## config.mk

```make
export PLATFORM = asap7
export DESIGN_NAME = riscv_mtimer_flat
export DESIGN_NICKNAME = d
export VERILOG_FILES = /design/src/rtl/riscv_mtimer_pkg.sv /design/src/rtl/riscv_mtimer_if.sv /design/src/rtl/riscv_mtimer_prescaler.sv /design/src/rtl/riscv_mtimer.sv /design/src/flat_wrapper.sv
export SDC_FILE = /design/constraint.sdc
export NUM_CORES = 1
export LEC_CHECK = 0
export ABC_AREA = 0
export BUFFER_PORTS_ARGS = -buffer_cell BUFx2_ASAP7_75t_R
export CORE_AREA = 1 1 32.4 29.5
export CORNER = TC
export DETAILED_ROUTE_END_ITERATION = 8
export DIE_AREA = 0 0 33.4 30.5
export GPL_TIMING_DRIVEN = 0
export HOLD_SLACK_MARGIN = 2.0
export SYNTH_ARGS = -nofsm -noshare
export SYNTH_HDL_FRONTEND = slang
export SYNTH_SLANG_ARGS = --single-unit
```

## constraint.sdc

```tcl
# times in ps, capacitances in fF
create_clock -name clk -period 2900 [get_ports clk]
set_input_delay 580 -clock clk [delete_from_list [all_inputs] [get_ports clk]]
set_output_delay 580 -clock clk [all_outputs]
set_load 2 [all_outputs]
```

## src/rtl/riscv_mtimer_pkg.sv

```systemverilog
`default_nettype none
// ============================================================================
// Module      : riscv_mtimer_pkg
// Description : Register offsets, CTRL bit positions and reset constants
//               shared by the machine timer peripheral.
// Revision    : 1.0 - initial release
// ============================================================================
package riscv_mtimer_pkg;

    localparam logic [2:0] MTIMER_MTIME_LO = 3'd0;
    localparam logic [2:0] MTIMER_MTIME_HI = 3'd1;
    localparam logic [2:0] MTIMER_CMP_LO   = 3'd2;
    localparam logic [2:0] MTIMER_CMP_HI   = 3'd3;
    localparam logic [2:0] MTIMER_PERIOD   = 3'd4;
    localparam logic [2:0] MTIMER_CTRL     = 3'd5;

    localparam int CTRL_EN_BIT     = 0;
    localparam int CTRL_PULSE_BIT  = 1;
    localparam int CTRL_RELOAD_BIT = 2;
    localparam int CTRL_DIV_LSB    = 8;

    localparam logic [63:0] MTIMER_CMP_RESET = 64'hFFFF_FFFF_FFFF_FFFF;

endpackage
`default_nettype wire

```

## src/rtl/riscv_mtimer_if.sv

```systemverilog
`default_nettype none
// ============================================================================
// Module      : riscv_mtimer_if
// Description : Data-memory bus slice seen by the machine timer.
// Revision    : 1.0 - initial release
// ============================================================================
interface riscv_mtimer_if;
    logic        sel;
    logic        we;
    logic [2:0]  addr;
    logic [31:0] wdata;
    logic [31:0] rdata;

    modport master (output sel, output we, output addr, output wdata, input rdata);
    modport slave  (input sel, input we, input addr, input wdata, output rdata);
endinterface
`default_nettype wire

```

## src/rtl/riscv_mtimer_prescaler.sv

```systemverilog
`default_nettype none
// ============================================================================
// Module      : riscv_mtimer_prescaler
// Description : Divide-by-(DIV+1) tick generator for the mtime counter.
// Revision    : 1.0 - initial release
// ============================================================================
module riscv_mtimer_prescaler #(
    parameter int PRESCALE_W = 8
) (
    input  wire logic                  clk,
    input  wire logic                  rst,
    input  wire logic                  en,
    input  wire logic [PRESCALE_W-1:0] div,
    input  wire logic                  clr,
    output logic                       tick
);

    logic [PRESCALE_W-1:0] r_count;

    assign tick = en & (r_count == div);

    always_ff @(posedge clk or posedge rst) begin
        if (rst) begin
            r_count <= '0;
        end else if (clr) begin
            r_count <= '0;
        end else if (en) begin
            r_count <= tick ? '0 : r_count + 1'b1;
        end
    end

endmodule
`default_nettype wire

```

## src/rtl/riscv_mtimer.sv

```systemverilog
`default_nettype none
// ============================================================================
// Module      : riscv_mtimer
// Description : 64-bit machine timer with compare, auto-reload and
//               level/pulse interrupt generation.
// Revision    : 1.0 - initial release
// ============================================================================
module riscv_mtimer
    import riscv_mtimer_pkg::*;
#(
    parameter int PRESCALE_W = 8,
    parameter bit RESET_EN   = 1'b0
) (
    input  wire logic       clk,
    input  wire logic       rst,
    riscv_mtimer_if.slave   bus,
    output logic            timer_irq
);

    logic [63:0]           r_mtime;
    logic [63:0]           r_mtimecmp;
    logic [31:0]           r_period;
    logic                  r_en;
    logic                  r_pulse;
    logic                  r_reload;
    logic [PRESCALE_W-1:0] r_div;
    logic                  r_match_q;
    logic                  r_irq;

    logic w_wr;
    logic w_wr_mlo, w_wr_mhi, w_wr_clo, w_wr_chi, w_wr_per, w_wr_ctrl;
    logic w_tick, w_tick_eff, w_en_clear, w_match;
    logic [31:0] w_ctrl_rd;

    assign w_wr      = bus.sel & bus.we;
    assign w_wr_mlo  = w_wr & (bus.addr == MTIMER_MTIME_LO);
    assign w_wr_mhi  = w_wr & (bus.addr == MTIMER_MTIME_HI);
    assign w_wr_clo  = w_wr & (bus.addr == MTIMER_CMP_LO);
    assign w_wr_chi  = w_wr & (bus.addr == MTIMER_CMP_HI);
    assign w_wr_per  = w_wr & (bus.addr == MTIMER_PERIOD);
    assign w_wr_ctrl = w_wr & (bus.addr == MTIMER_CTRL);

    // A CTRL write that disables the timer overrides any tick in the same cycle.
    assign w_en_clear = w_wr_ctrl & ~bus.wdata[CTRL_EN_BIT];
    assign w_tick_eff = w_tick & ~w_en_clear;
    assign w_match    = (r_mtime >= r_mtimecmp);

    riscv_mtimer_prescaler #(
        .PRESCALE_W (PRESCALE_W)
    ) u_prescaler (
        .clk  (clk),
        .rst  (rst),
        .en   (r_en),
        .div  (r_div),
        .clr  (w_wr_ctrl),
        .tick (w_tick)
    );

    always_ff @(posedge clk or posedge rst) begin
        if (rst) begin
            r_mtime <= '0;
        end else if (w_wr_mlo) begin
            r_mtime[31:0] <= bus.wdata;
        end else if (w_wr_mhi) begin
            r_mtime[63:32] <= bus.wdata;
        end else if (w_tick_eff) begin
            r_mtime <= r_mtime + 64'd1;
        end
    end

    always_ff @(posedge clk or posedge rst) begin
        if (rst) begin
            r_mtimecmp <= MTIMER_CMP_RESET;
        end else if (w_wr_clo) begin
            r_mtimecmp[31:0] <= bus.wdata;
        end else if (w_wr_chi) begin
            r_mtimecmp[63:32] <= bus.wdata;
        end else if (w_tick_eff & r_reload & w_match) begin
            r_mtimecmp <= r_mtimecmp + {32'b0, r_period};
        end
    end

    always_ff @(posedge clk or posedge rst) begin
        if (rst) begin
            r_period <= '0;
            r_en     <= RESET_EN;
            r_pulse  <= 1'b0;
            r_reload <= 1'b0;
            r_div    <= '0;
        end else begin
            if (w_wr_per) begin
                r_period <= bus.wdata;
            end
            if (w_wr_ctrl) begin
                r_en     <= bus.wdata[CTRL_EN_BIT];
                r_pulse  <= bus.wdata[CTRL_PULSE_BIT];
                r_reload <= bus.wdata[CTRL_RELOAD_BIT];
                r_div    <= bus.wdata[CTRL_DIV_LSB +: PRESCALE_W];
            end
        end
    end

    // Pulse mode only fires on the rising edge of the compare result.
    always_ff @(posedge clk or posedge rst) begin
        if (rst) begin
            r_match_q <= 1'b0;
            r_irq     <= 1'b0;
        end else begin
            r_match_q <= w_match;
            r_irq     <= r_en & w_match & (~r_pulse | ~r_match_q);
        end
    end

    assign timer_irq = r_irq;

    always_comb begin
        w_ctrl_rd                                 = '0;
        w_ctrl_rd[CTRL_EN_BIT]                    = r_en;
        w_ctrl_rd[CTRL_PULSE_BIT]                 = r_pulse;
        w_ctrl_rd[CTRL_RELOAD_BIT]                = r_reload;
        w_ctrl_rd[CTRL_DIV_LSB +: PRESCALE_W]     = r_div;
    end

    always_comb begin
        bus.rdata = '0;
        if (bus.sel) begin
            case (bus.addr)
                MTIMER_MTIME_LO: bus.rdata = r_mtime[31:0];
                MTIMER_MTIME_HI: bus.rdata = r_mtime[63:32];
                MTIMER_CMP_LO:   bus.rdata = r_mtimecmp[31:0];
                MTIMER_CMP_HI:   bus.rdata = r_mtimecmp[63:32];
                MTIMER_PERIOD:   bus.rdata = r_period;
                MTIMER_CTRL:     bus.rdata = w_ctrl_rd;
                default:         bus.rdata = '0;
            endcase
        end
    end

endmodule
`default_nettype wire

```

## src/flat_wrapper.sv

```systemverilog
// flat-port wrapper written by rule: the top's interface ports become plain ports
module riscv_mtimer_flat import riscv_mtimer_pkg::*;
#(
    parameter int PRESCALE_W = 8,
    parameter bit RESET_EN   = 1'b0
)
  (clk, rst, timer_irq, bus_sel, bus_we, bus_addr, bus_wdata, bus_rdata);
  riscv_mtimer_if bus_i ();
  input  wire logic clk;
  input  wire logic rst;
  output logic timer_irq;
  input wire logic [$bits(bus_i.sel)-1:0] bus_sel;
  input wire logic [$bits(bus_i.we)-1:0] bus_we;
  input wire logic [$bits(bus_i.addr)-1:0] bus_addr;
  input wire logic [$bits(bus_i.wdata)-1:0] bus_wdata;
  output wire logic [$bits(bus_i.rdata)-1:0] bus_rdata;
  assign bus_i.sel = bus_sel;
  assign bus_i.we = bus_we;
  assign bus_i.addr = bus_addr;
  assign bus_i.wdata = bus_wdata;
  assign bus_rdata = bus_i.rdata;
  riscv_mtimer #(.PRESCALE_W(PRESCALE_W), .RESET_EN(RESET_EN)) u_core (.clk(clk), .rst(rst), .bus(bus_i), .timer_irq(timer_irq));
endmodule
```

**Yosys cells after proc, flatten, opt, wreduce, memory -nomap -nowiden**

Cells that the tools add are included.

- Output and inout bits: 33
- Flip-flop bits (word level): 181
- Logic and storage cells: 68
- Input bits: 39

- Magnitude comparators: 1
- Add/subtract/negate cells: 3
- Bitwise gates (word level): 21
- Equality and inequality tests: 8
- Reductions and logical operators: 10
- Mux-type cells: 13

Operator list:

| operator | count |
|---|---|
| two-way mux 32 bit | 7 |
| one-hot mux 32 bit (6 select lines) | 1 |
| two-way mux 64 bit | 2 |
| adder 64 x 1 -> 64 bit (second input constant) | 1 |
| adder 64 x 32 -> 64 bit | 1 |
| greater-or-equal comparator 64 bit | 1 |
| two-way mux 8 bit | 3 |
| bitwise AND 1 bit | 14 |
| nonzero test 2 bit | 5 |
| adder 8 x 1 -> 8 bit (second input constant) | 1 |
| == test 8 bit | 1 |
| AND reduction 2 bit | 4 |
| == test 3 x 2 -> 1 bit (second input constant) | 2 |
| == test 3 bit (second input constant) | 2 |
| NOT 1 bit | 6 |
| inequality test 2 x 1 -> 1 bit (second input constant) | 2 |
| == test 3 x 1 -> 1 bit (second input constant) | 1 |
| logical NOT 3 bit | 1 |
| bitwise OR 1 bit | 1 |

**Depth between registers and ports, before layout**

Gate-level depths: netlist (run 1).

- Word-level depth: 10
- Depth in mapped cells: 14

**Modules after synthesis**

Synthesis (run 1) repeated with hierarchy kept, for this count alone.

- Cell total of the unflattened synthesis: 1907
- Area, all modules: 246.154 µm²

By module, submodules not included:

| module | area each (µm²) | seq. area each (µm²) | cells each | times used |
|---|---|---|---|---|
| riscv_mtimer | 237.873 | 65.581 | 1856 | 1 |
| riscv_mtimer_prescaler | 8.281 | 3.033 | 51 | 1 |

**Worst setup path after synthesis (run 1)**

OpenSTA, ideal clock, no wires.

- Path kind: input-to-output
- Start: in bus_addr[1]
- End: out bus_rdata[14]
- Path buffers: 3
- Path slack: 1528.5 ps
- Stages: 8
- Arrival time: 791.5 ps
- Cell sequence: BUFx2 INVx1 OR3x1 BUFx2 BUFx2 OAI22x1 OR3x1 AND2x2

- Cells in the longest elaborated chain, start to end: 3
- Elaborated cells on any way between the ends: 8
- Classes of those cells: eq/ne (5); mux (2); reduce/logical (1)

Ends and longest elaborated chain:

| element | RTL line | source |
|---|---|---|
| start: declaration | flat_wrapper.sv:14 | `input wire logic [$bits(bus_i.addr)-1:0] bus_addr;` |
| == test 3 bit (tied with other cells) | riscv_mtimer.sv:127 | `case (bus.addr)` |
| one-hot mux 32 bit (6 select lines) * | riscv_mtimer.sv:127 |  |
| two-way mux 32 bit * | riscv_mtimer.sv:126 | `if (bus.sel) begin` |
| end: declaration | flat_wrapper.sv:16 | `output wire logic [$bits(bus_i.rdata)-1:0] bus_rdata;` |

Mark *: on every way between the ends. The rest lies on a longest branch, timed or not.

**Worst setup path after layout (run 1)**

Same ends and word-level chain as after synthesis.

==> results of run 1 <==
worst max-delay path, delay by kind of cell:
family | cells | cell delay (ps)
buffers and inverters | 5 | 173
and+or+nand+nor | 3 | 83
AOI/OAI and AO/OA | 1 | 22
cell usage after synthesis, drive strengths merged, types with 2 or more instances:
cell type | instances | area share (%)
AND3 | 69 | 2.5
OR3 | 91 | 3.2
OR2 | 58 | 2.1
NOR2 | 62 | 2.2
XOR2 | 53 | 3.4
DFFASRHQN | 181 | 28
OA22 | 35 | 2.1
AOI21 | 53 | 2.5
OA31 | 2 | 0.18
AND2 | 103 | 3.7
OAI21 | 38 | 1.8
MAJ | 40 | 2.1
INV | 132 | 2.3
AO32 | 17 | 0.80
OAI22 | 97 | 5.7
OA222 | 25 | 1.8
BUF | 198 | 5.9
OA221 | 2 | 0.19
AND5 | 9 | 0.43
NAND2 | 85 | 3.0
OR4 | 37 | 1.5
OA211 | 31 | 1.5
NAND3 | 8 | 0.52
AO31 | 5 | 0.47
AOI22 | 44 | 2.6
NOR3 | 4 | 0.26
AOI211 | 7 | 0.50
AO211 | 3 | 0.28
OA21 | 104 | 4.3
XNOR2 | 56 | 3.6
AO21 | 170 | 6.0
AND4 | 21 | 0.87
OR5 | 12 | 0.57
AO22 | 45 | 2.4
AO221 | 11 | 0.65
sequential cells by signal, indices dropped and copies added (netlist names):
register                    flops
u_core.r_div                    8
u_core.r_en                     1
u_core.r_match_q                1
u_core.r_mtime                 64
u_core.r_mtimecmp              64
u_core.r_period                32
u_core.r_pulse                  1
u_core.r_reload                 1
u_core.timer_irq                1
u_core.u_prescaler.r_count      8
kinds of logic (layout without fill, tap and decap cells):
logic type,count (synthesis),after routing,synth area share (%)
AND/OR/NAND/NOR,559,559,20.79
other,1,181,0.01774
adder cells (fa/ha/maj),41,41,2.212
XOR/XNOR,109,109,7.090
buffers and inverters,330,430,8.243
flip-flops,181,181,27.83
AO/OA/AOI/OAI,690,690,33.82
layout make-up:
type / instances / area (sq um)
Fill cell: 4018 / 613.6
Multi-Input combinational cell: 1399 / 157.6
Sequential cell: 181 / 68.61
Buffer: 198 / 14.55
Tie cell: 181 / 7.917
Tap cell: 263 / 7.669
Timing Repair Buffer: 70 / 6.561
Clock buffer: 21 / 6.124
Inverter: 132 / 5.817
Clock inverter: 9 / 1.006
metrics by stage:
stage / hold WS, ps / cells / area (sq um) / power [mW]
2_1_floorplan: 60.17 / 2091 / 254.4 / 0.3438
3_3_place_gp: 67.30 / 2420 / 266.9 / 0.3805
3_5_place_dp: 68.16 / 2424 / 268.7 / 0.3823
4_1_cts: 67.80 / 2454 / 275.8 / 0.4625
5_1_grt: 69.28 / 2454 / 275.8 / 0.4787
6_report: 68.39 / 2454 / 275.8 / 0.4656
layer usage:
metal / GRT usage (%) / vias to the layer above / routed length [um]
M1: - / 7254 / -
M2: 23.81 / 12420 / 3158
M3: 18.62 / 2123 / 3916
M4: 3.403 / 234 / 1227
M5: 2.862 / 19 / 312
M6: 0.006107 / 9 / 5
M7: 0.1803 / - / 18
power groups by stage:
stage	Sequential (mW)	Clock, mW	Combinational (mW)
after global routing	0.0961	0.0828	0.300
after floorplan	0.0947	0	0.249
after global placement	0.0975	0	0.283
final	0.0953	0.0799	0.290
after CTS	0.0952	0.0803	0.287
after detailed placement	0.0964	0	0.286
worst min-delay path by stage:
| stage | from | slack (ps) | end |
|---|---|---|---|
| detailed placement | u_core.r_mtime[60]$_DFFE_PP0P_ | 68 | u_core.r_mtime[60]$_DFFE_PP0P_ |
| global route | u_core.r_mtime[25]$_DFFE_PP0P_ | 69 | u_core.r_mtime[25]$_DFFE_PP0P_ |
| global placement | u_core.r_mtime[60]$_DFFE_PP0P_ | 67 | u_core.r_mtime[60]$_DFFE_PP0P_ |
| CTS | u_core.r_mtime[60]$_DFFE_PP0P_ | 68 | u_core.r_mtime[60]$_DFFE_PP0P_ |
| floorplan | u_core.r_mtime[25]$_DFFE_PP0P_ | 60 | u_core.r_mtime[25]$_DFFE_PP0P_ |
| finish | u_core.r_mtime[60]$_DFFE_PP0P_ | 68 | u_core.r_mtime[60]$_DFFE_PP0P_ |
==> out/qor.yml, run 1 <==
run_status:
  status: "completed"
critical_path:
  rr_worst_depth: 12
  crit_top_cell: "BUFx2"
  cp-start-kind: "input port"
  critical_path.startpoint: "bus_addr[1]"
  crit_path_end: "bus_rdata[14]"
  r2r-start: "u_core.r_mtime[0]$_DFFE_PP0P_"
  r2r_slack_ps: 2206
  worstPathArrival_ps: 871
  max_stage_delay_ps: 51
  critPathCaptureType: "primary output"
  cp.required_ps: 2320
  critPathKind: "input port to primary output"
  rr_endpoint: "u_core.r_mtime[63]$_DFFE_PP0P_"
  cpMaxStageDelayCell: "BUFx2"
  path_max_fanout: 10
  crit_chain: "BUFx2 -> INVx1 -> OR3x1 -> BUFx2 -> BUFx2 -> OAI22x1 -> OR3x1 -> AND2x2 -> BUFx2"
clock_tree:
  cts_tree: "built"
  clk_pin_slew_ps: 15
  cts-resized-gates: 0
  htreeDepth: 4
  root_buffer: "BUFx8"
  cts_setup_buffers: 0
  cts_hold_buf: 0
  cts_buffer_depth: 2
  numCtsBuffers: 17
  cts_sinks: 181
  clock_latency_ps: 90
timing:
  setup_ws_ps: 1449
  worstMarginPinSlew_ps: 122.3
  finalMaxSlewViolations: 0
  max_clock_freq_mhz: 689.2
  post-route-period-util_pct: 50.04
  hold_violations: 0
  finalSetupViolations: 0
  layout_min_cycle_time_ps: 1451
  clock_skew_ps: 9.590
  relSlewSlack_pct: 61.79
  rsz0062_at_grt: "no"
  setup_tns_ps: 0
die:
  die_h_um: 30.50
  rows: 105
  die_area_sq_um: 1019
  num_io_pins: 72
  die_width_um: 33.40
  start_util_pct: 27.72
  coreArea_sq_um: 889.5
detailed_routing:
  antenna_left: 0
  wl_mm: 8.638
  viasPerCell: 8.987
  drc: 0
  drtIter0Drc: 611
  dr.pass1.iters: 5
  vias: 22060
  routedWlPerCell_um: 3.520
synthesis:
  async_flop_share_pct: 100.0
  avgSynthCellArea_sq_um: 0.1290
  synthDistinctLibCells: 42
  ys.flop_type: "DFFASRHQNx1"
  synthCells: 1911
  netlist_area_sq_um: 246.6
  ys_ff_latch: 181
  yosysWarnings: 1
  seq_area_frac_synth_pct: 27.83
grt:
  track_usage_pct: 9.949
  grt_max_degree: 52
  grt_pass1_vias: 18270
  grt_pass1_wl_mm: 12.10
  grt_overflow: 0
placed_design:
  numPortBuffers: 66
  hpwl_mm: 6.753
  pre_cts_slack_ps: 1462
  gp_congestion: 0.6577
layout:
  final_cell_mix: "260 x BUFx2, 181 x DFFASRHQNx1, 181 x TIEHIx1, 170 x AO21x1, 131 x INVx1"
  area_growth_pct: 11.87
  final_util_pct: 31.01
  layout-drive-gt1-share_pct: 37.38
  diodes: 0
  layout_commonest_cell: "BUFx2"
  nets: 2220
power:
  internal_power_mw: 0.2707
  power_leakage_nw: 215.9
  clkPwrFrac_pct: 17.2
  switching_share_pct: 41.81
  p_comb_share_pct: 62.4
  power_density_nw_per_um2: 1688
  seqPwrFrac_pct: 20.5
  p_sw_mw: 0.1947
  vdd.ir_drop.worst_mv: 0.6644
hold_path:
  holdPathStages: 1
  min_path_type: "register to register"
run:
  drv_cap: 0
Note: power is estimated with default switching activity, not from simulation.
==> run 2: changes to the inputs <==
Settings changed: ABC_AREA 0 to 1, CORE_AREA 1 1 32.4 29.5 to 1 1 34.4 31.3, DIE_AREA 0 0 33.4 30.5 to 0 0 35.4 32.3.
Clock period 2900 ps to 1330 ps, I/O delays scaled along.
==> out/qor.yml, run 2 <==
critical_path:
  cp-start-kind: "input port"
  crit_chain: "BUFx2 -> INVx1 -> AND2x2 -> INVx1 -> OAI22x1 -> AO221x1 -> AO21x1 -> AND2x2 -> BUFx2"
  worstPathArrival_ps: 576
  critPathCaptureType: "primary output"
  critPathKind: "input port to primary output"
  max_stage_delay_ps: 49
  cpMaxStageDelayCell: "AND2x2"
  path_max_fanout: 10
  cp.required_ps: 1064
timing:
  setup_tns_ps: 0
  setup_ws_ps: 488.0
  holdWs_ps: 65.42
  worstMarginPinSlew_ps: 144.5
  post-route-period-util_pct: 63.31
  rsz0062_at_grt: "no"
  clock_skew_ps: 17.37
  layout_min_cycle_time_ps: 842.0
  max_clock_freq_mhz: 1188
  finalSetupViolations: 0
  finalMaxSlewViolations: 0
  relSlewSlack_pct: 54.84
  hold_violations: 0
synthesis:
  synthCells: 2390
  ys.flop_type: "DFFASRHQNx1"
  synth_common_cells: "310 x INVx1, 299 x NAND2x1, 289 x NOR2x1, 206 x OAI21x1, 181 x DFFASRHQNx1"
  synth_area_leaders: "DFFASRHQNx1 25%, NAND2x1 9.4%, NOR2x1 9.1%, OAI21x1 8.6%, AOI21x1 7.5%"
  async_flop_share_pct: 100.0
  yosysTopAreaCellShare_pct: 24.65
  synth_largest_area_cell: "DFFASRHQNx1"
  yosysWarnings: 1
  ys_ff_latch: 181
  avgSynthCellArea_sq_um: 0.1165
  synth.most_common_cell: "INVx1"
  netlist_area_sq_um: 278.4
  synthDistinctLibCells: 41
  seq_area_frac_synth_pct: 24.65
power:
  clkPwrFrac_pct: 14.1
  power_density_nw_per_um2: 4144
  switching_share_pct: 49.14
  vdd.ir_drop.worst_mv: 1.460
  internal_power_mw: 0.6517
  seqPwrFrac_pct: 21.7
  p_sw_mw: 0.6300
  p_comb_share_pct: 64.2
  power_leakage_nw: 234.0
die:
  die_width_um: 35.40
  start_util_pct: 27.83
  coreArea_sq_um: 1000
  rows: 111
  die_h_um: 32.30
  num_io_pins: 72
  die_area_sq_um: 1143
detailed_routing:
  vias: 23760
  wl_mm: 9.705
  viasPerCell: 8.045
  drtIter0Drc: 492
  dr.pass1.iters: 4
  drc: 0
  antenna_left: 0
  routedWlPerCell_um: 3.285
grt:
  grt_pass1_wl_mm: 13.37
  track_usage_pct: 9.996
  grt_pass1_vias: 19700
  grt_max_degree: 53
  grt_overflow: 0
layout:
  multi_input_area_sq_um: 184.4
  reg.largest.list: "u_core.r_mtime: 64 flops, u_core.r_mtimecmp: 64 flops, u_core.r_period: 32 flops"
  fillers: 4863
  layout-drive-gt1-share_pct: 20.33
  final_cell_mix: "309 x INVx1, 299 x NAND2x1, 289 x NOR2x1, 206 x OAI21x1"
  nets: 2703
  regArea_sq_um: 68.61
  area_growth_pct: 11.13
  diodes: 0
  layout_commonest_cell: "INVx1"
clock_tree:
  root_buffer: "BUFx8"
  htreeDepth: 4
  clock_latency_ps: 93
  cts_setup_buffers: 0
  cts_buffer_depth: 2
  cts_sinks: 181
  clk_pin_slew_ps: 17
  cts_hold_buf: 0
  numCtsBuffers: 17
  cts-resized-gates: 0
  cts_tree: "built"
placed_design:
  gp_congestion: 0.6534
  hpwl_mm: 8.126
  numPortBuffers: 70
  pre_cts_slack_ps: 501.0
hold_path:
  min_path_type: "register to register"
run:
  drv_cap: 0
run_status:
  status: "completed"
## run 2: cell types whose count changed after synthesis, moves of 32 or more
cell,before,now
INVx1,132,310
OAI21x1,38,206
BUFx2,194,100
OA21x2,104,66
NAND2x1,85,299
OR3x1,91,15
OAI22x1,97,30
OA22x2,35,3
MAJx2,40,6
OR2x2,58,8
AOI22x1,44,5
AOI21x1,53,178
AND3x1,68,122
NOR2x1,62,289
## run 2: final cells by class
class	count	area share [%]
tie	181	2.559
sequential	181	22.18
tap	278	2.620
buffer	129	3.591
inverter	322	4.623
clock inverter	10	0.5797
timing repair buffer	74	2.215
multi-input combinational	1757	59.59
clock buffer	22	2.045
## run 2: routing by layer
metal	global-route usage [%]	vias up	wire, um
M6	0	0	10
M7	0	-	0
M3	18.94	1987	4382
M5	2.396	8	333
M4	4.331	235	1418
M1	-	8262	-
M2	23.33	13270	3560
## run 2: path summary, 6_finish.rpt
kind,to,cells past startpoint,start,slack (ps)
setup / recovery,bus_rdata[28],9,bus_addr[2],488
hold / removal,u_core.r_mtime[24]$_DFFE_PP0P_,1,u_core.r_mtime[24]$_DFFE_PP0P_,65
setup reg to reg,u_core.r_mtimecmp[13]$_DFFE_PP1P_,14,u_core.r_mtime[43]$_DFFE_PP0P_,811
hold reg to reg,u_core.r_mtime[24]$_DFFE_PP0P_,1,u_core.r_mtime[24]$_DFFE_PP0P_,65
max in group asynchronous,u_core.r_mtimecmp[38]$_DFFE_PP1P_,4,rst,1001
min in group asynchronous,u_core.r_period[5]$_DFFE_PP0P_,2,rst,178
## run 2: kinds of logic after synthesis
logic type	synth area share, %
other	0.01571
buffers and inverters	9.113
adders and majority gates	0.3562
and+or+nand+nor	28.23
AOI/OAI and AO/OA	30.14
xor gates and xnor gates	7.505
DFF	24.65
## run 2: power by group through the flow
stage	Sequential, mW	Combinational (mW)	Clock (mW)
4_1_cts	0.276	0.815	0.182
3_5_place_dp	0.279	0.812	0
5_1_grt	0.281	0.853	0.187
3_3_place_gp	0.281	0.807	0
6_report	0.278	0.824	0.180
2_1_floorplan	0.268	0.713	0
## run 2: critical path, delay by kind of cell
kind            cells  cell delay (ps)
compound gates      3               89
buf+inv             4              138
simple gates        2               73
## run 2: metrics by stage
stage	cells	cell area [sq um]	total power, mW	utilization [%]
floorplan	2570	286.2	0.9808	-
global placement	2918	299.5	1.088	29.94
detailed placement	2922	301.3	1.091	30.12
CTS	2954	309.4	1.273	30.93
global route	2954	309.4	1.321	30.93
finish	2954	309.4	1.282	30.93
==> run 3: changes to the inputs <==
Clock period 1330 ps to 685 ps, I/O delays scaled along.
==> out/qor.yml, run 3 (same netlist as run 2, synthesis figures left out) <==
placed_design:
  numPortBuffers: 70
  hpwl_mm: 8.107
  gp_congestion: 0.6467
power:
  vdd.ir_drop.worst_mv: 2.293
  seqPwrFrac_pct: 21.8
  power_leakage_nw: 232.3
  power.total_mw: 2.478
  clkPwrFrac_pct: 13.9
  power_density_nw_per_um2: 8059
  p_comb_share_pct: 64.4
  switching_share_pct: 49.15
  internal_power_mw: 1.260
  p_sw_mw: 1.218
timing:
  max_clock_freq_mhz: 1690
  worstMarginPinSlew_ps: 221.9
  relSlewSlack_pct: 30.67
  clock_skew_ps: 9.152
  layout_min_cycle_time_ps: 591.7
  holdWs_ps: 64.69
  hold_violations: 0
  post-route-period-util_pct: 86.38
  finalMaxSlewViolations: 0
  rsz0062_at_grt: "no"
  finalSetupViolations: 0
die:
  start_util_pct: 27.83
  rows: 111
  num_io_pins: 72
  coreArea_sq_um: 1000
  die_h_um: 32.30
  die_area_sq_um: 1143
  die_width_um: 35.40
grt:
  grt_pass1_vias: 19660
  grt_max_degree: 70
  grt_pass1_wl_mm: 13.35
  grt_overflow: 0
  track_usage_pct: 10.00
layout:
  nets: 2701
  final_cell_mix: "309 x INVx1, 299 x NAND2x1, 289 x NOR2x1, 206 x OAI21x1"
  diodes: 0
  layout-drive-gt1-share_pct: 20.27
  layout_commonest_cell: "INVx1"
  area_growth_pct: 10.46
  reg.largest.list: "u_core.r_mtime: 64 flops, u_core.r_mtimecmp: 64 flops, u_core.r_period: 32 flops"
detailed_routing:
  wl_m2_mm: 3.558
  wl_mm: 9.723
  top_layer_used: "M6"
  vias: 23960
  dr_wl_m4_mm: 1.466
  drtIter0Drc: 484
  routedWlPerCell_um: 3.294
  m3WireLength_mm: 4.306
  viasPerCell: 8.115
  drc: 0
  dr.pass1.iters: 5
  antenna_left: 0
critical_path:
  crit_chain: "BUFx2 -> INVx1 -> AND3x1 -> BUFx2 -> BUFx2 -> AO21x1 -> AND2x2 -> BUFx2"
  critPathCaptureType: "primary output"
  cpMaxStageDelayCell: "AND3x1"
  cpLargestDelayFamily: "buffers and inverters"
  crit_buf_inv: 5
  cp.required_ps: 548
  path_max_fanout: 10
  critPathKind: "input port to primary output"
  worstPathArrival_ps: 455
  crit_top_cell: "BUFx2"
  max_stage_delay_ps: 60
  cp-start-kind: "input port"
clock_tree:
  clk_pin_slew_ps: 14
  cts_sinks: 181
  cts_setup_buffers: 0
  htreeDepth: 4
  cts_tree: "built"
  cts_hold_buf: 0
  numCtsBuffers: 17
  clock_latency_ps: 87
  cts-resized-gates: 0
  root_buffer: "BUFx8"
  cts_buffer_depth: 2
run:
  drv_cap: 0
run_status:
  status: "completed"
hold_path:
  min_path_type: "register to register"
[run 3: changes by cell type in the layout (fill, tap and decap cells not counted), moves of 2 or more]
cell,previous run,this run
INVx6,0,4
INVx3,4,2
CKINVDCx5p33,3,0
BUFx24,4,2
BUFx2,170,173
[run 3: area by class of cell]
type	instances	area, sq um
timing repair buffer	72	5.978
fill	4863	692.7
tap	278	8.106
inverter	322	14.33
multi-input combinational	1757	184.4
buffer	129	11.11
sequential	181	68.61
clock inverter	8	0.7582
clock buffer	24	6.342
tie	181	7.917
[run 3: power by group through the flow]
stage	logic [mW]	registers, mW	clock network, mW
2_1_floorplan	1.38	0.517	0
6_report	1.60	0.539	0.343
3_5_place_dp	1.58	0.541	0
3_3_place_gp	1.57	0.543	0
5_1_grt	1.65	0.545	0.355
4_1_cts	1.58	0.536	0.344
[run 3: worst reg2reg max path: cells and delay by family, from the launching register on]
| family | cells | stage delay, ps |
|---|---|---|
| DFF | 1 | 80 |
| buffers and inverters | 4 | 123 |
| and+or+nand+nor | 5 | 129 |
| AOI/OAI and AO/OA | 5 | 158 |
[run 3: layer usage]
layer / track usage (%) / up-vias
M1: - / 8259
M2: 23.70 / 13390
M3: 18.62 / 2065
M4: 4.155 / 241
M5: 2.645 / 4
M6: 0 / 0
M7: 0 / -
[run 3: per-stage QoR]
step / util, % / cells / setup slack (ps) / area, sq um / TNS (ps)
after floorplan: - / 2570 / 148.3 / 286.3 / 0
after global placement: 29.94 / 2918 / -7.582 / 299.5 / -121.5
after detailed placement: 30.04 / 2920 / 108.1 / 300.4 / 0
after CTS: 30.75 / 2952 / 108.0 / 307.5 / 0
after global routing: 30.75 / 2952 / 96.69 / 307.5 / 0
final: 30.75 / 2952 / 93.29 / 307.5 / 0
[run 3: final timing paths]
check | start | endpoint | slack [ps] | cells past startpoint
setup / recovery | bus_addr[2] | bus_rdata[31] | 93 | 8
hold / removal | u_core.r_mtime[24]$_DFFE_PP0P_ | u_core.r_mtime[24]$_DFFE_PP0P_ | 65 | 1
setup reg to reg | u_core.r_mtime[43]$_DFFE_PP0P_ | u_core.r_mtimecmp[13]$_DFFE_PP1P_ | 169 | 14
hold reg to reg | u_core.r_mtime[24]$_DFFE_PP0P_ | u_core.r_mtime[24]$_DFFE_PP0P_ | 65 | 1
max in group asynchronous | rst | u_core.r_mtimecmp[57]$_DFFE_PP1P_ | 410 | 3
min in group asynchronous | rst | u_core.r_mtime[3]$_DFFE_PP0P_ | 69 | 2
